$ cat src/rtl/hfrv_debug_pkg.sv
// Shared definitions for the hfrv debug byte sink (address map, serializer states, frame shape).
package hfrv_debug_pkg;

  localparam logic [31:0]  DEBUG_UART_ADDR = 32'hf00000d0;
  localparam int unsigned  UART_FRAME_BITS = 10;

  typedef enum logic [1:0] {
    TX_IDLE,
    TX_START,
    TX_DATA,
    TX_STOP
  } uart_tx_state_t;

endpackage

$ cat src/rtl/hfrv_byte_fifo.sv
// Synchronous circular-buffer FIFO; pointers carry one extra wrap bit so full/empty need no counter.
module hfrv_byte_fifo #(
  parameter int unsigned DEPTH = 8,
  parameter int unsigned WIDTH = 8
) (
  input  logic                     clk,
  input  logic                     reset,
  input  logic                     push,
  input  logic [WIDTH-1:0]         wdata,
  input  logic                     pop,
  output logic [WIDTH-1:0]         rdata,
  output logic                     full,
  output logic                     empty,
  output logic [$clog2(DEPTH):0]   count
);

  localparam int unsigned AW = $clog2(DEPTH);

  logic [AW:0]       wptr;
  logic [AW:0]       rptr;
  logic [WIDTH-1:0]  mem [DEPTH];

  assign full  = (wptr[AW] != rptr[AW]) && (wptr[AW-1:0] == rptr[AW-1:0]);
  assign empty = (wptr == rptr);
  assign count = wptr - rptr;
  assign rdata = mem[rptr[AW-1:0]];

  // Pointer advance; pushes while full and pops while empty are dropped.
  always_ff @(posedge clk or posedge reset) begin
    if (reset) begin
      wptr <= '0;
      rptr <= '0;
    end else begin
      if (push && !full) begin
        wptr <= wptr + (AW+1)'(1);
      end
      if (pop && !empty) begin
        rptr <= rptr + (AW+1)'(1);
      end
    end
  end

  // Storage array; left unreset since only entries between the pointers are ever read.
  always_ff @(posedge clk) begin
    if (push && !full) begin
      mem[wptr[AW-1:0]] <= wdata;
    end
  end

endmodule

$ cat src/rtl/hfrv_debug_uart_tx.sv
// Debug UART sink: byte stores to DEBUG_ADDR are queued and sent as 8N1 frames on tx.
module hfrv_debug_uart_tx
  import hfrv_debug_pkg::*;
#(
  parameter logic [31:0] DEBUG_ADDR = DEBUG_UART_ADDR,
  parameter int unsigned CLK_DIV    = 16,
  parameter int unsigned FIFO_DEPTH = 8
) (
  input  logic                          clk,
  input  logic                          reset,
  input  logic [31:0]                   address,
  input  logic [31:0]                   data_w,
  input  logic [3:0]                    data_we,
  output logic                          stall,
  output logic                          tx,
  output logic                          busy,
  output logic [$clog2(FIFO_DEPTH):0]   fifo_count,
  output logic                          byte_valid,
  output logic [7:0]                    byte_data
);

  // Baud counter is fixed at 16 bits; the strobe is raised one count early so it lands in the last stop cycle.
  localparam logic [15:0] BAUD_LAST = 16'(CLK_DIV - 1);
  localparam logic [15:0] BAUD_PRE  = 16'(CLK_DIV - 2);

  uart_tx_state_t state;
  logic [7:0]     shift;
  logic [7:0]     frame;
  logic [2:0]     bit_cnt;
  logic [15:0]    baud;
  logic           baud_wrap;
  logic           push;
  logic           pop;
  logic           full;
  logic           empty;
  logic [7:0]     head;
  logic           unused_data_hi;

  assign unused_data_hi = ^data_w[31:8];

  assign push      = (address == DEBUG_ADDR) && (data_we != 4'b0000);
  assign baud_wrap = (baud == BAUD_LAST);
  assign pop       = !empty && ((state == TX_IDLE) || ((state == TX_STOP) && baud_wrap));
  assign stall     = full;
  assign busy      = (state != TX_IDLE) || !empty;

  hfrv_byte_fifo #(
    .DEPTH (FIFO_DEPTH),
    .WIDTH (8)
  ) u_fifo (
    .clk   (clk),
    .reset (reset),
    .push  (push),
    .wdata (data_w[7:0]),
    .pop   (pop),
    .rdata (head),
    .full  (full),
    .empty (empty),
    .count (fifo_count)
  );

  // Serializer: start bit, 8 data bits LSB first, stop bit; chains straight into the next frame when queued.
  always_ff @(posedge clk or posedge reset) begin
    if (reset) begin
      state      <= TX_IDLE;
      tx         <= 1'b1;
      shift      <= '0;
      frame      <= '0;
      bit_cnt    <= '0;
      baud       <= '0;
      byte_valid <= 1'b0;
      byte_data  <= '0;
    end else begin
      byte_valid <= 1'b0;
      case (state)
        TX_IDLE: begin
          tx   <= 1'b1;
          baud <= '0;
          if (pop) begin
            shift <= head;
            frame <= head;
            tx    <= 1'b0;
            state <= TX_START;
          end
        end
        TX_START: begin
          if (baud_wrap) begin
            baud    <= '0;
            bit_cnt <= '0;
            tx      <= shift[0];
            state   <= TX_DATA;
          end else begin
            baud <= baud + 16'd1;
          end
        end
        TX_DATA: begin
          if (baud_wrap) begin
            baud <= '0;
            if (bit_cnt == 3'd7) begin
              tx    <= 1'b1;
              state <= TX_STOP;
            end else begin
              bit_cnt <= bit_cnt + 3'd1;
              shift   <= {1'b0, shift[7:1]};
              tx      <= shift[1];
            end
          end else begin
            baud <= baud + 16'd1;
          end
        end
        TX_STOP: begin
          if (baud == BAUD_PRE) begin
            byte_valid <= 1'b1;
            byte_data  <= frame;
          end
          if (baud_wrap) begin
            baud <= '0;
            if (pop) begin
              shift <= head;
              frame <= head;
              tx    <= 1'b0;
              state <= TX_START;
            end else begin
              tx    <= 1'b1;
              state <= TX_IDLE;
            end
          end else begin
            baud <= baud + 16'd1;
          end
        end
        default: begin
          tx    <= 1'b1;
          state <= TX_IDLE;
        end
      endcase
    end
  end

endmodule
$ cat config.mk
export PLATFORM = asap7
export DESIGN_NAME = hfrv_debug_uart_tx
export DESIGN_NICKNAME = d
export VERILOG_FILES = /design/src/rtl/hfrv_debug_pkg.sv /design/src/rtl/hfrv_byte_fifo.sv /design/src/rtl/hfrv_debug_uart_tx.sv
export SDC_FILE = /design/constraint.sdc
export NUM_CORES = 1
export LEC_CHECK = 0
export ABC_AREA = 1
export BUFFER_PORTS_ARGS = -buffer_cell BUFx2_ASAP7_75t_R
export CAP_MARGIN = 20
export CORE_MARGIN = 1
export CORE_UTILIZATION = 25
export CORNER = TC
export CTS_CLUSTER_DIAMETER = 25
export DETAILED_ROUTE_END_ITERATION = 6
export SKIP_CTS_REPAIR_TIMING = 1
export SLEW_MARGIN = 20
export SYNTH_ARGS = -nofsm -noshare
export SYNTH_HDL_FRONTEND = slang
export SYNTH_SLANG_ARGS = --single-unit
$ cat constraint.sdc
# times in ps, capacitances in fF
create_clock -name clk -period 273 [get_ports clk]
set_clock_uncertainty 15 [all_clocks]
set_input_delay 0 -clock clk [delete_from_list [all_inputs] [get_ports clk]]
set_output_delay 0 -clock clk [all_outputs]
set_load 2 [all_outputs]
$ cat asap7_excerpts/config.mk
# Excerpt of asap7/config.mk
# A value set with ?= is a default, which the design's own settings replace.
export DONT_USE_CELLS          = *x1p*_ASAP7* *xp*_ASAP7*
export DONT_USE_CELLS          += SDF* ICG*
export PLACE_DENSITY ?= 0.60
export MIN_ROUTING_LAYER       ?= M2
export MIN_CLK_ROUTING_LAYER   ?= M4
export MAX_ROUTING_LAYER       ?= M7
$ cat asap7_excerpts/tech.lef
# Excerpt of asap7/lef/asap7_tech_1x_201209.lef
LAYER M1
  TYPE ROUTING ;
  DIRECTION VERTICAL ;
  PITCH 0.036 ;
  WIDTH 0.018 ;
END M1
LAYER M2
  TYPE ROUTING ;
  DIRECTION HORIZONTAL ;
  WIDTH 0.018 ;
  PITCH 0.045 0.036 ;
END M2
LAYER M3
  TYPE ROUTING ;
  DIRECTION VERTICAL ;
  PITCH 0.036 ;
  WIDTH 0.018 ;
END M3
LAYER M4
  TYPE ROUTING ;
  DIRECTION HORIZONTAL ;
  PITCH 0.048 ;
  WIDTH 0.024 ;
END M4
LAYER M5
  TYPE ROUTING ;
  DIRECTION VERTICAL ;
  PITCH 0.048 ;
  WIDTH 0.024 ;
END M5
LAYER M6
  TYPE ROUTING ;
  DIRECTION HORIZONTAL ;
  PITCH 0.064 ;
  WIDTH 0.032 ;
END M6
LAYER M7
  TYPE ROUTING ;
  DIRECTION VERTICAL ;
  PITCH 0.064 ;
  WIDTH 0.032 ;
  TYPE ROUTING ;
  DIRECTION VERTICAL ;
END M7
# Excerpt of asap7/lef/asap7sc7p5t_28_R_1x_220121a.lef
SITE asap7sc7p5t
  CLASS CORE ;
  SIZE 0.054 BY 0.270 ;
END asap7sc7p5t
$ cat asap7_excerpts/setRC.tcl
# Excerpt of asap7/setRC.tcl
# kohm/um and fF/um, for estimates until the routed wires are extracted.
set_layer_rc -layer M2 -resistance 4.62311E-02 -capacitance 1.84542E-01
set_layer_rc -layer M3 -resistance 3.63251E-02 -capacitance 1.53955E-01
set_layer_rc -layer M4 -resistance 2.03083E-02 -capacitance 1.89434E-01
set_layer_rc -layer M5 -resistance 1.93005E-02 -capacitance 1.71593E-01
set_layer_rc -layer M6 -resistance 1.18619E-02 -capacitance 1.76146E-01
set_layer_rc -layer M7 -resistance 1.25311E-02 -capacitance 1.47030E-01
set_wire_rc -signal -resistance 3.23151E-02 -capacitance 1.73323E-01
set_wire_rc -clock -resistance 5.13971E-02 -capacitance 1.44549E-01
$ cat asap7_excerpts/cells.lib
/* Parts of the Liberty data used for synthesis and timing (excerpt, values as in the source). It
   holds, for a selection of cell families, the type with the most total area after synthesis of the
   first run. It also covers part of the worst setup path after layout of the first run. Some of
   that path's arcs have their delay table, in full. Of an arc's conditions, only those that set its
   delay on the path are kept. The other tables are samples, cut to their first index points. Units
   and nominal conditions, the same in each file, are given once. Everything else is left out. */
/* asap7/lib/NLDM/asap7sc7p5t_AO_RVT_TT_nldm_211120.lib.gz */
library (asap7sc7p5t_AO_RVT_TT_nldm_211120) {
  delay_model : table_lookup;
  capacitive_load_unit (1,ff);
  leakage_power_unit : "1pW";
  time_unit : "1ps";
  voltage_unit : "1V";
  nom_temperature : 25;
  nom_voltage : 0.7;
  operating_conditions (PVT_0P7V_25C) {
    process : 1;
    temperature : 25;
    voltage : 0.7;
  }
  cell (AO21x1_ASAP7_75t_R) {
    area : 0.08748;
    leakage_power () {
      value : 121.333;
    }
    pin (Y) {
      direction : output;
      function : "(A1 * A2) + (B)";
      max_capacitance : 46.08;
    }
    pin (A1) {
      direction : input;
      capacitance : 0.556025;
    }
    pin (A2) {
      direction : input;
      capacitance : 0.57002;
    }
    pin (B) {
      direction : input;
      capacitance : 0.570737;
    }
  }
}
/* asap7/lib/NLDM/asap7sc7p5t_INVBUF_RVT_TT_nldm_220122.lib.gz */
library (asap7sc7p5t_INVBUF_RVT_TT_nldm_211120) {
  lu_table_template (delay_template_7x7_x1) {
    variable_1 : input_net_transition;
    variable_2 : total_output_net_capacitance;
  }
  cell (BUFx3_ASAP7_75t_R) {
    area : 0.08748;
    pin (Y) {
      direction : output;
      function : "A";
      max_capacitance : 92.16;
      timing () {
        related_pin : "A";
        timing_sense : positive_unate;
        timing_type : combinational;
        cell_fall (delay_template_7x7_x1) {
          index_1 ("5, 10, 20, 40, 80, 160, 320");
          index_2 ("1.44, 2.88, 5.76, 11.52, 23.04, 46.08, 92.16");
          values ( \
            "16.6395, 18.8667, 22.6254, 29.2754, 41.9648, 67.0208, 116.975", \
            "18.3329, 20.5664, 24.3236, 30.9962, 43.6936, 68.7655, 118.733", \
            "22.0225, 24.2364, 27.9728, 34.4761, 47.1618, 72.2073, 122.171", \
            "28.2286, 30.5576, 34.4179, 41.1153, 53.6814, 78.6843, 128.637", \
            "36.802, 39.3076, 43.3931, 50.3196, 63.009, 88.0221, 137.98", \
            "48.5232, 51.374, 55.7983, 62.9923, 75.8811, 100.929, 150.946", \
            "64.3952, 67.6884, 72.6856, 80.5673, 93.6845, 118.575, 168.232" \
          );
        }
      }
    }
    pin (A) {
      direction : input;
      capacitance : 0.62959;
    }
  }
  cell (INVx2_ASAP7_75t_R) {
    area : 0.05832;
    pin (Y) {
      direction : output;
      function : "!A";
      max_capacitance : 92.16;
      timing () {
        related_pin : "A";
        timing_sense : negative_unate;
        timing_type : combinational;
        cell_fall (delay_template_7x7_x1) {
          index_1 ("5, 10, 20, 40, 80, 160, 320");
          index_2 ("1.44, 2.88, 5.76, 11.52, 23.04, 46.08, 92.16");
          values ( \
            "5.72438, 8.12161, 12.8499, 22.1735, 40.862, 78.2716, 153.012", \
            "7.30973, 9.83937, 14.5092, 23.8839, 42.5137, 79.938, 154.639", \
            "9.59509, 12.9774, 18.1067, 27.4291, 46.1422, 83.5147, 158.124", \
            "12.5998, 17.2747, 24.2315, 34.7631, 53.3924, 90.5851, 165.239", \
            "16.4394, 22.9061, 32.6405, 46.77, 67.9027, 104.956, 179.416", \
            "21.1929, 30.1373, 43.4081, 62.7872, 91.71, 134.283, 208.809", \
            "26.7563, 38.9331, 57.5861, 84.5454, 124.127, 182.486, 267.653" \
          );
        }
      }
    }
    pin (A) {
      direction : input;
      capacitance : 1.19281;
    }
  }
}
/* asap7/lib/NLDM/asap7sc7p5t_OA_RVT_TT_nldm_211120.lib.gz */
library (asap7sc7p5t_OA_RVT_TT_nldm_211120) {
  cell (OAI21x1_ASAP7_75t_R) {
    area : 0.11664;
    leakage_power () {
      value : 140.085;
    }
    pin (Y) {
      direction : output;
      function : "(!A1 * !A2) + (!B)";
      max_capacitance : 46.08;
    }
    pin (A1) {
      direction : input;
      capacitance : 1.1124;
    }
    pin (A2) {
      direction : input;
      capacitance : 0.952497;
    }
    pin (B) {
      direction : input;
      capacitance : 1.25069;
    }
  }
}
/* asap7/lib/NLDM/asap7sc7p5t_SEQ_RVT_TT_nldm_220123.lib */
library (asap7sc7p5t_SEQ_RVT_TT_nldm_220123) {
  power_lut_template (passive_power_template_7x1) {
    variable_1 : input_transition_time;
  }
  cell (DFFASRHQNx1_ASAP7_75t_R) {
    area : 0.37908;
    leakage_power () {
      value : 288.555;
    }
    pin (QN) {
      direction : output;
      function : "IQN";
      max_capacitance : 46.08;
    }
    pin (CLK) {
      direction : input;
      capacitance : 0.462899;
      internal_power () {
        when : "(!D * !RESETN * !SETN * !QN)";
        rise_power (passive_power_template_7x1) {
          index_1 ("5, 10");
          values ( \
            "0.267014, 0.264108" \
          );
        }
      }
    }
    pin (D) {
      direction : input;
      capacitance : 0.561679;
    }
    pin (RESETN) {
      direction : input;
      capacitance : 0.73979;
    }
    pin (SETN) {
      direction : input;
      capacitance : 1.07945;
    }
    ff (IQN,IQNN) {
      clear : "!SETN";
      clocked_on : "CLK";
      next_state : "!D";
      preset : "!RESETN";
    }
  }
}
/* asap7/lib/NLDM/asap7sc7p5t_SIMPLE_RVT_TT_nldm_211120.lib.gz */
library (asap7sc7p5t_SIMPLE_RVT_TT_nldm_211120) {
  lu_table_template (delay_template_7x7_x1) {
    variable_1 : input_net_transition;
    variable_2 : total_output_net_capacitance;
  }
  power_lut_template (power_template_7x7_x1) {
    variable_1 : input_transition_time;
    variable_2 : total_output_net_capacitance;
  }
  cell (FAx1_ASAP7_75t_R) {
    area : 0.20412;
    pin (CON) {
      direction : output;
      function : "(!A * !B) + (!A * !CI) + (!B * !CI)";
      max_capacitance : 46.08;
      timing () {
        related_pin : "CI";
        timing_sense : negative_unate;
        timing_type : combinational;
        when : "(!A * B)";
        cell_rise (delay_template_7x7_x1) {
          index_1 ("5, 10, 20, 40, 80, 160, 320");
          index_2 ("0.72, 1.44, 2.88, 5.76, 11.52, 23.04, 46.08");
          values ( \
            "18.5292, 24.3588, 35.7799, 58.4032, 103.493, 193.529, 373.62", \
            "20.0723, 25.8776, 37.3081, 60.1437, 105.255, 195.299, 375.353", \
            "23.0903, 28.9828, 40.3977, 63.193, 108.287, 198.24, 378.392", \
            "29.4827, 35.5839, 47.0042, 69.6555, 114.823, 204.723, 384.704", \
            "38.4409, 46.6601, 60.2238, 83.0802, 127.573, 217.715, 398.184", \
            "50.8361, 61.5532, 79.7082, 108.747, 155.583, 244.996, 424.536", \
            "67.4513, 81.5754, 105.874, 144.815, 205.82, 300.854, 479.231" \
          );
        }
      }
    }
    pin (SN) {
      direction : output;
      function : "(A * B * !CI) + (A * !B * CI) + (!A * B * CI) + (!A * !B * !CI)";
      max_capacitance : 46.08;
    }
    pin (A) {
      direction : input;
      capacitance : 1.82696;
    }
    pin (B) {
      direction : input;
      capacitance : 1.99671;
    }
    pin (CI) {
      direction : input;
      capacitance : 1.49446;
    }
  }
  cell (NAND2x1_ASAP7_75t_R) {
    area : 0.08748;
    leakage_power () {
      value : 91.2355;
    }
    pin (Y) {
      direction : output;
      function : "(!A) + (!B)";
      max_capacitance : 46.08;
      internal_power () {
        related_pin : "B";
        rise_power (power_template_7x7_x1) {
          index_1 ("5, 10");
          index_2 ("0.72, 1.44, 2.88");
          values ( \
            "0.193895, 0.201608, 0.207855", \
            "0.186267, 0.19231, 0.1993" \
          );
        }
      }
    }
    pin (A) {
      direction : input;
      capacitance : 0.990183;
    }
    pin (B) {
      direction : input;
      capacitance : 0.990331;
    }
  }
}
Use of the excerpt's cells after synthesis of the first run
Cells by type
  DFFASRHQNx1: count 55, area of all instances 20.849 um^2
  NAND2x1: count 97, area of all instances 8.486 um^2
  AO21x1: count 91, area of all instances 7.961 um^2
  OAI21x1: count 55, area of all instances 6.415 um^2
  FAx1: count 2, area of all instances 0.408 um^2
  BUFx3: count 4, area of all instances 0.350 um^2
  INVx2: count 2, area of all instances 0.117 um^2
  types not in the excerpt (30): count 446, area of all instances 55.739 um^2
  all cells: count 752, area of all instances 100.325 um^2

Slew, load and delay along the final worst setup path of the first run
Loads are pin plus wire capacitance. Wire resistance can move a delay away from a plain table lookup.
Launch
  kind: register -> output
  launch clock arrival: 84.1 ps
Arcs
  DFFASRHQNx1: timing arc CLK -> QN, transitions rise -> rise, input wire delay 0.0 ps, input slew 14.5 ps, output load 2.25 fF, cell delay 64.5 ps, output arrival 148.6 ps
  BUFx3: timing arc A -> Y, transitions rise -> rise, input wire delay 0.1 ps, input slew 34.1 ps, output load 2.12 fF, cell delay 25.2 ps, output arrival 173.8 ps
  INVx2: timing arc A -> Y, transitions rise -> fall, input wire delay 0.2 ps, input slew 11.5 ps, output load 1.31 fF, cell delay 7.4 ps, output arrival 181.4 ps
  BUFx6f: timing arc A -> Y, transitions fall -> fall, input wire delay 0.1 ps, input slew 7.3 ps, output load 3.32 fF, cell delay 16.9 ps, output arrival 198.4 ps
  FAx1: timing arc CI -> CON, transitions fall -> rise, input wire delay 0.4 ps, input slew 8.7 ps, output load 2.17 fF, cell delay 31.2 ps, output arrival 230.1 ps
  FAx1: timing arc B -> CON, transitions rise -> fall, input wire delay 0.1 ps, input slew 56.7 ps, output load 1.45 fF, cell delay 35.0 ps, output arrival 265.3 ps
  FAx1: timing arc CON -> SN, transitions fall -> rise, input wire delay 0.0 ps, input slew 38.9 ps, output load 0.78 fF, cell delay 21.9 ps, output arrival 287.1 ps
  BUFx3: timing arc A -> Y, transitions rise -> rise, input wire delay 0.1 ps, input slew 39.7 ps, output load 2.26 fF, cell delay 26.8 ps, output arrival 314.0 ps
  INVx2: timing arc A -> Y, transitions rise -> fall, input wire delay 0.6 ps, input slew 12.3 ps, output load 0.68 fF, cell delay 6.4 ps, output arrival 320.9 ps
  BUFx3: timing arc A -> Y, transitions fall -> fall, input wire delay 0.1 ps, input slew 5.5 ps, output load 2.11 fF, cell delay 17.8 ps, output arrival 338.8 ps
At the end point
  arrival: 338.9 ps
  data required time: 258.0 ps
  path slack: -80.9 ps

==> results of run 1 <==
metrics by stage:
stage,total power [uW],std cells,TNS [ps]
4_1_cts,1136,1081,-1981
3_3_place_gp,486.6,1050,-1383
2_1_floorplan,472.6,806,-2938
3_5_place_dp,486.9,1050,-1481
6_report,1136,1144,-2584
5_1_grt,1166,1144,-3439
where the power goes:
part | switching [uW] | internal, uW
logic | 29.0 | 18.0
registers | 0.000000659 | 436
clock network | 217 | 436
total | 246 | 890
path summary, 6_finish.rpt:
kind / cells after the start / slack (ps) / endpoint
setup / recovery: 8 / -81 / fifo_count[2]
hold / removal: 6 / 6 / u_fifo.mem[4][2]
setup reg to reg: 12 / -41 / frame[3]
hold reg to reg: 1 / 43 / tx
max in group asynchronous: 8 / 151 / tx
min in group asynchronous: 8 / 13 / frame[1]
synth_stat cells (2+ instances only):
cell / n
AND2x2_ASAP7_75t_R: 15
AND3x1_ASAP7_75t_R: 16
AND4x1_ASAP7_75t_R: 5
AO21x1_ASAP7_75t_R: 91
AOI21x1_ASAP7_75t_R: 9
AOI221x1_ASAP7_75t_R: 14
AOI22x1_ASAP7_75t_R: 10
BUFx2_ASAP7_75t_R: 23
BUFx3_ASAP7_75t_R: 4
BUFx6f_ASAP7_75t_R: 9
DFFASRHQNx1_ASAP7_75t_R: 55
DFFHQNx1_ASAP7_75t_R: 64
FAx1_ASAP7_75t_R: 2
INVx1_ASAP7_75t_R: 120
INVx2_ASAP7_75t_R: 2
NAND2x1_ASAP7_75t_R: 97
NAND2x2_ASAP7_75t_R: 4
NAND3x1_ASAP7_75t_R: 51
NAND3x2_ASAP7_75t_R: 3
NOR2x1_ASAP7_75t_R: 67
NOR2x2_ASAP7_75t_R: 3
OA21x2_ASAP7_75t_R: 10
OAI21x1_ASAP7_75t_R: 55
OR3x1_ASAP7_75t_R: 3
XNOR2x1_ASAP7_75t_R: 3
XNOR2x2_ASAP7_75t_R: 3
XOR2x2_ASAP7_75t_R: 4
sequential cells by signal, indices dropped and copies added (netlist names), 3 cells and up:
signal       flops
frame            8
u_fifo.rptr      4
byte_data        8
u_fifo.wptr      4
u_fifo.mem      64
baud            16
shift            8
bit_cnt          3
final cells by class:
cell class / count / area share
Timing Repair inverter: 1 / 0.0003287
Clock buffer: 27 / 0.04263
Inverter: 123 / 0.04208
Clock inverter: 4 / 0.001972
Sequential cell: 119 / 0.2970
Tie cell: 55 / 0.01808
Tap cell: 146 / 0.03200
Multi-Input combinational cell: 470 / 0.4117
Timing Repair Buffer: 199 / 0.1543
critical path: cells and delay by family, from the launching register on:
kind,cells,cell delay [ps]
flip-flops,1,64
adder cells (fa/ha/maj),2,88
buffers and inverters,6,100
per-layer routing:
metal / GRT usage / vias to the layer above / share of wire
M2: 0.1229 / 3961 / 0.41
M5: 0.01568 / 0 / 0.030
M3: 0.1023 / 269 / 0.50
M7: 0 / - / 0
M1: - / 2806 / -
M6: 0 / 0 / 0
M4: 0.01694 / 71 / 0.059
cells by family after synthesis:
logic type | Yosys count
buf+inv | 162
compound gates | 191
fa+ha+maj | 2
xor+xnor | 10
simple gates | 267
other cells | 1
flops | 119
==> results by group, run 1 <==
Worst hold path
  • Worst min-delay path category: input port to flip-flop
  • Hold Startpoint: data_w[2]

Detailed routing
  • Post-detailed-routing wire length: around 2100 um
  • Detail-routed via count per cell: 6.212
  • Router iterations before antenna repair: 3
  • Routed length on M2: just under 900 um
  • Routed wl M4: between 100 and 150 um
  • Overall via count from detail_route: between 7,000 and 8,000
  • DRC violation count after routing: 0
  • Sum of M3 wire segment lengths after detailed routing: roughly 1100 um
  • Wire length per cell after detailed routing: roughly 1.8 um
  • Initial DRC Count: 108
  • Antenna-violating nets left: 0

Clock network
  • CTS Buffer Depth: 2
  • Clock transition at path regs: 14 ps
  • Clock latency at the later pin of the worst-skew pair: between 80 and 90 ps
  • Clock buffer count from CTS: 17
  • Root Buffer: BUFx4_ASAP7_75t_R
  • TritonCTS Sinks: between 100 and 150
  • Number of levels in the clock H-tree: 4
  • TritonCTS clock tree: done

Final layout
  • Most common library cell in the layout ignoring fill and taps: INVx1_ASAP7_75t_R
  • NumNets Final: between 1,000 and 1,500
  • Number of inserted diodes: 0
  • Highest-count cells in the layout ignoring fill and taps: INVx1_ASAP7_75t_R, BUFx2_ASAP7_75t_R, NAND2x1_ASAP7_75t_R
  • Fraction of layout instances using a drive strength above 1: 0.3176
  • Combined flip-flop and latch cell area: about 40 sq um
  • Final design area excluding fillers: 133.1 sq um
  • Fill cell count: ~1,800
  • Multi-input logic area: around 55 sq um
  • Util after Layout: 0.3379
  • Layout overhead on the synthesized area: 32.63%

Setup path
  • CP arrival: approximately 340 ps
  • Worst Setup Path Type: flip-flop to output pin
  • Highest cell delay on the worst timing path: around 64 ps
  • Startpoint types: flip-flop
  • Critical-path top delay cell: DFFASRHQNx1_ASAP7_75t_R
  • Worst setup EP type: output pin
  • Critical path peak fanout: 3
  • Most frequent cell on the critical path: BUFx3_ASAP7_75t_R
  • Worst reg2reg startpoint: u_fifo.wptr[0]
  • Required time of the critical path: roughly 260 ps
  • Beginning of the critical path: u_fifo.rptr[1]
  • Cell chain of the critical path: BUFx3, INVx2, BUFx6f, FAx1, FAx1, BUFx3, INVx2, BUFx3

STA
  • Max-slew violation count: 0
  • Period utilization: 1.297
  • Setup slack after layout: -80.95 ps
  • Worst slew pin tran: between 100 and 150 ps
  • Total of endpoints with negative setup slack in the final report: 97
  • Minimum clock period after layout: 353.9 ps
  • Final hold viol count: 0
  • Unrepaired setup endpoints after global routing: yes
  • Post-route worst hold slack: ~6.3 ps
  • Worst-case headroom to the max-slew limit: 0.6664
  • Peak Freq: about 2.8 GHz

Synthesis
  • Gate count of the mapped netlist: roughly 750
  • Average cell area after synthesis: between 0.1 and 0.15 sq um
  • Cell area after technology mapping: approximately 100 sq um
  • Post-synthesis register bit count: between 100 and 150
  • XOR/XNOR share of the synthesized area: 0.01642
  • Fraction of synthesized cell area taken by the top area cell type: 0.2078
  • Adder-Cell Fraction of Synth Area: 0.004069
  • Sequential area share after synthesis: 0.3938
  • Biggest area consumer among synthesized cells: DFFASRHQNx1_ASAP7_75t_R
  • Dominant cells by area after synthesis: DFFASRHQNx1_ASAP7_75t_R, DFFHQNx1_ASAP7_75t_R, NAND2x1_ASAP7_75t_R, NAND3x1_ASAP7_75t_R, AO21x1_ASAP7_75t_R
  • Dominant combinational cell family by area after synthesis: simple AND/OR/NAND/NOR gates
  • Total number of yosys warnings: 1
  • Number of different library cells in the post-synthesis netlist: 37
  • Synthesized-area fraction occupied by ao, oa, aoi and oai cells: 0.2101
  • Area share of and/or/nand/nor cells after synthesis: 0.2827
  • Top FF cell, synth: DFFHQNx1_ASAP7_75t_R
  • Post-synth ARST share: 0.4622

Placement
  • Final GP Congestion: 0.5593
  • Port Buffers: 61
  • DP Worst Slack: -25.08 ps
  • Instance area after placement: between 100 and 150 sq um
  • Post-DP HPWL: 1535 um

Floorplan
  • Die Width: 22.03 um
  • Total Die Area: 485.4 sq um
  • Number of top-level pins: 86
  • Floorplan core area: roughly 400 sq um
  • Rows: 73
  • Starting density of the core: 0.2548
  • Die Y: roughly 22 um

GRT
  • Pin count of the biggest net entering global routing: 32
  • Global-route wire length before repair: between 3000 and 4000 um
  • Vias in the first global route: ~6,400
  • Total global routing track utilization: 0.05275
  • Grt total ovfl: 0

Flow run
  • Max-cap check violation count: 0

Power and ir drop
  • Power density relative to cell area: around 8500 nW/um^2
  • Peak supply drop: around 3000 uV
  • Static Leak: approximately 0.14 uW

Status
  • Failing checks: negative setup slack
  • Status: finished, violations left
No activity file was read; power rests on OpenSTA's default activity.
==> run 2: changes to the inputs <==
- ABC_AREA: 1 -> unset
- PLACE_DENSITY: unset -> 0.4
==> results by group, run 2 <==
Detailed routing
  • Sum of M3 wire segment lengths after detailed routing: 1160 um (was 1051 um)
  • Max layer used: M5 (unchanged)
  • Antenna-violating nets left: 0 (unchanged)
  • Wire length per cell after detailed routing: 2.318 um (was 1.847 um)
  • Router iterations before antenna repair: 3 (unchanged)
  • Routed length on M2: 1194 um (was 873 um)
  • Detail-routed via count per cell: 6.644 (was 6.212)
  • Post-detailed-routing wire length: 2524 um (was 2113 um)
  • Overall via count from detail_route: 7,235 (was 7,107)
  • DRC violation count after routing: 0 (unchanged)
  • Routed wl M4: 126 um (was 124 um)
  • Initial DRC Count: 127 (was 108)

Clock network
  • TritonCTS clock tree: done (unchanged)
  • Clock latency at the later pin of the worst-skew pair: 86 ps (was 85 ps)
  • Clock buffer count from CTS: 17 (unchanged)
  • TritonCTS Sinks: 119 (unchanged)
  • Clock transition at path regs: 14 ps (about the same)
  • Number of levels in the clock H-tree: 4 (unchanged)
  • Root Buffer: BUFx4_ASAP7_75t_R (unchanged)
  • CTS Buffer Depth: 2 (unchanged)

Status
  • Failing checks: negative setup slack (unchanged)
  • Status: finished, violations left (unchanged)

Synthesis
  • Biggest area consumer among synthesized cells: DFFASRHQNx1_ASAP7_75t_R (unchanged)
  • Fraction of synthesized cell area taken by the top area cell type: 0.2224 (was 0.2078)
  • Cell area after technology mapping: 93.74 sq um (was 100.3 sq um)
  • Dominant cells by area after synthesis: DFFASRHQNx1_ASAP7_75t_R, DFFHQNx1_ASAP7_75t_R, OA21x2_ASAP7_75t_R, OR4x1_ASAP7_75t_R, INVx1_ASAP7_75t_R (was DFFASRHQNx1_ASAP7_75t_R, DFFHQNx1_ASAP7_75t_R, NAND2x1_ASAP7_75t_R, NAND3x1_ASAP7_75t_R, AO21x1_ASAP7_75t_R)
  • Post-synth ARST share: 0.4622 (unchanged)
  • Library cell with the highest instance count after synthesis: INVx1_ASAP7_75t_R (unchanged)
  • Total number of yosys warnings: 1 (unchanged)
  • Top FF cell, synth: DFFHQNx1_ASAP7_75t_R (unchanged)
  • Number of different library cells in the post-synthesis netlist: 39 (was 37)
  • Sequential area share after synthesis: 0.4215 (was 0.3938)
  • Gate count of the mapped netlist: 702 (was 752)
  • Average cell area after synthesis: 0.1335 sq um (was 0.1334 sq um)
  • Most common library cells after synthesis: INVx1_ASAP7_75t_R, OA21x2_ASAP7_75t_R, OR4x1_ASAP7_75t_R (was INVx1_ASAP7_75t_R, NAND2x1_ASAP7_75t_R, AO21x1_ASAP7_75t_R)
  • Post-synthesis register bit count: 119 (unchanged)

Floorplan
  • Die Width: 21.36 um (was 22.03 um)
  • Starting density of the core: 0.2529 (was 0.2548)
  • Rows: 71 (was 73)
  • Total Die Area: 456.4 sq um (was 485.4 sq um)
  • Floorplan core area: 370.6 sq um (was 393.8 sq um)
  • Number of top-level pins: 86 (unchanged)
  • Die Y: 21.36 um (was 22.03 um)

Setup path
  • Worst R2R Setup Slack: -63 ps (was -41 ps)
  • Worst reg2reg startpoint: u_fifo.rptr[0] (was u_fifo.wptr[0])
  • Worst setup EP type: output pin (unchanged)
  • Critical path peak fanout: 3 (unchanged)
  • Depth of the most critical reg-to-reg path: 8 (was 12)
  • CP arrival: 342 ps (was 339 ps)
  • Crit Reg-Reg Endpoint: u_fifo.mem[5][7] (was frame[3])
  • Worst Setup Path Type: flip-flop to output pin (unchanged)
  • Startpoint types: flip-flop (unchanged)
  • Required time of the critical path: 258 ps (about the same)

Final layout
  • Largest register FFs: 64 (unchanged)
  • Highest-count cells in the layout ignoring fill and taps: INVx1_ASAP7_75t_R, OA21x2_ASAP7_75t_R, BUFx2_ASAP7_75t_R (was INVx1_ASAP7_75t_R, BUFx2_ASAP7_75t_R, NAND2x1_ASAP7_75t_R)
  • Final design area excluding fillers: 124.8 sq um (was 133.1 sq um)
  • NumNets Final: 1,007 (was 1,058)
  • Most common library cell in the layout ignoring fill and taps: INVx1_ASAP7_75t_R (unchanged)
  • Layout overhead on the synthesized area: 33.16% (was 32.63%)
  • Number of inserted diodes: 0 (unchanged)
  • Final Instance Count excl. Fillers: 1,089 (was 1,144)
  • Fraction of layout instances using a drive strength above 1: 0.4562 (was 0.3176)

Placement
  • Post-DP HPWL: 1717 um (was 1535 um)
  • Final GP Congestion: 0.5469 (was 0.5593)
  • Instance count after placement with tap cells included: 992 (was 1,050)
  • DP Worst Slack: -44.07 ps (was -25.08 ps)
  • Instance area after placement: 109.2 sq um (was 117.1 sq um)
  • Port Buffers: 61 (unchanged)

STA
  • Worst slew pin tran: 124.6 ps (was 106.8 ps)
  • Final hold viol count: 0 (unchanged)
  • Peak Freq: 2.799 GHz (was 2.825 GHz)
  • Unrepaired setup endpoints after global routing: yes (unchanged)
  • Setup slack after layout: -84.32 ps (was -80.95 ps)
  • Post-route worst hold slack: 3.636 ps (was 6.327 ps)
  • Worst-case headroom to the max-slew limit: 0.6107 (was 0.6664)
  • Max-slew violation count: 0 (unchanged)
  • Total of endpoints with negative setup slack in the final report: 107 (was 97)
  • Period utilization: 1.309 (was 1.297)
  • Minimum clock period after layout: 357.3 ps (was 353.9 ps)

Power and ir drop
  • Peak supply drop: 2967 uV (was 3012 uV)
  • Tot Pwr: 1069 uW (was 1136 uW)
  • Power density relative to cell area: 8567 nW/um^2 (was 8538 nW/um^2)
  • Static Leak: 0.1411 uW (was 0.1413 uW)

GRT
  • Vias in the first global route: 6,232 (was 6,368)
  • Global-route wire length before repair: 3543 um (was 3202 um)
  • Total global routing track utilization: 0.06354 (was 0.05275)
  • Pin count of the biggest net entering global routing: 53 (was 32)
  • Grt total ovfl: 0 (unchanged)

Worst hold path
  • Hold Startpoint: data_w[2] (unchanged)
  • Worst min-delay path category: input port to flip-flop (unchanged)
  • Cell depth of the worst hold path: 5 (was 6)
  • Endpoint with the worst hold slack: u_fifo.mem[2][2] (was u_fifo.mem[4][2])

Flow run
  • Max-cap check violation count: 0 (unchanged)
## run 2: cell count changes after synthesis, moves of 17 or more
cell and delta:
AO21x1_ASAP7_75t_R -42, NOR2x1_ASAP7_75t_R -47, OA21x2_ASAP7_75t_R +78, NAND2x1_ASAP7_75t_R -63, OR3x1_ASAP7_75t_R +26, NAND3x1_ASAP7_75t_R -49, OAI21x1_ASAP7_75t_R -51, OA211x2_ASAP7_75t_R +17
OR4x1_ASAP7_75t_R +77
## run 2: through the flow
step | utilization | TNS, ps
after global placement | 0.2947 | -3383
after floorplan | - | -3553
after global routing | 0.3368 | -5839
after detailed placement | 0.2947 | -3509
after CTS | 0.3096 | -4377
final | 0.3368 | -4709
## run 2: routing by layer
metal  track usage  vias up
M3          0.1137      243
M5         0.01376        0
M6               0        0
M7               0        -
M1               -     2823
M4         0.01987       51
M2          0.1646     4118
## run 2: area by class of cell
class	count	area (sq um)
fillers	1779	245.8
multi-input cells	432	48.46
flip-flops and latches	119	39.51
repair buffers	201	19.92
clock buffers	26	5.176
inverters	109	4.870
well taps	142	4.141
tie cells	55	2.406
clock inverters	5	0.3353
## run 2: worst max-delay path, cell delays in order (launching register included)
cell,delay [ps]
DFFASRHQNx1_ASAP7_75t_R,62
BUFx3_ASAP7_75t_R,28
BUFx12f_ASAP7_75t_R,18
INVx5_ASAP7_75t_R,7
AND2x4_ASAP7_75t_R,18
FAx1_ASAP7_75t_R,26
FAx1_ASAP7_75t_R,36
XNOR2x2_ASAP7_75t_R,42
BUFx6f_ASAP7_75t_R,18
## run 2: cell families after synthesis
logic type               count (synthesis)  share of synthesized area
AND/OR/NAND/NOR                        234                     0.2531
XOR/XNOR                                18                    0.03080
flip-flops                             119                     0.4215
buffers and inverters                  153                    0.09068
AO/OA/AOI/OAI                          175                     0.1991
adder cells (fa/ha/maj)                  2                   0.004355
other                                    1                  0.0004666
## run 2: power breakdown
part	total (uW)	internal, uW	switching (uW)
clock network	617	394	223
logic	37.5	15.6	21.8
registers	414	414	0.0000000125
## run 2: worst max-delay path by stage
stage / from / endpoint / slack [ps]
finish: u_fifo.rptr[0] / fifo_count[3] / -84
global route: u_fifo.rptr[0] / fifo_count[2] / -104
CTS: u_fifo.rptr[0] / fifo_count[3] / -131
detailed placement: u_fifo.rptr[0] / u_fifo.mem[0][1] / -44
global placement: u_fifo.rptr[0] / u_fifo.mem[0][4] / -41
floorplan: baud[3] / baud[15] / -61
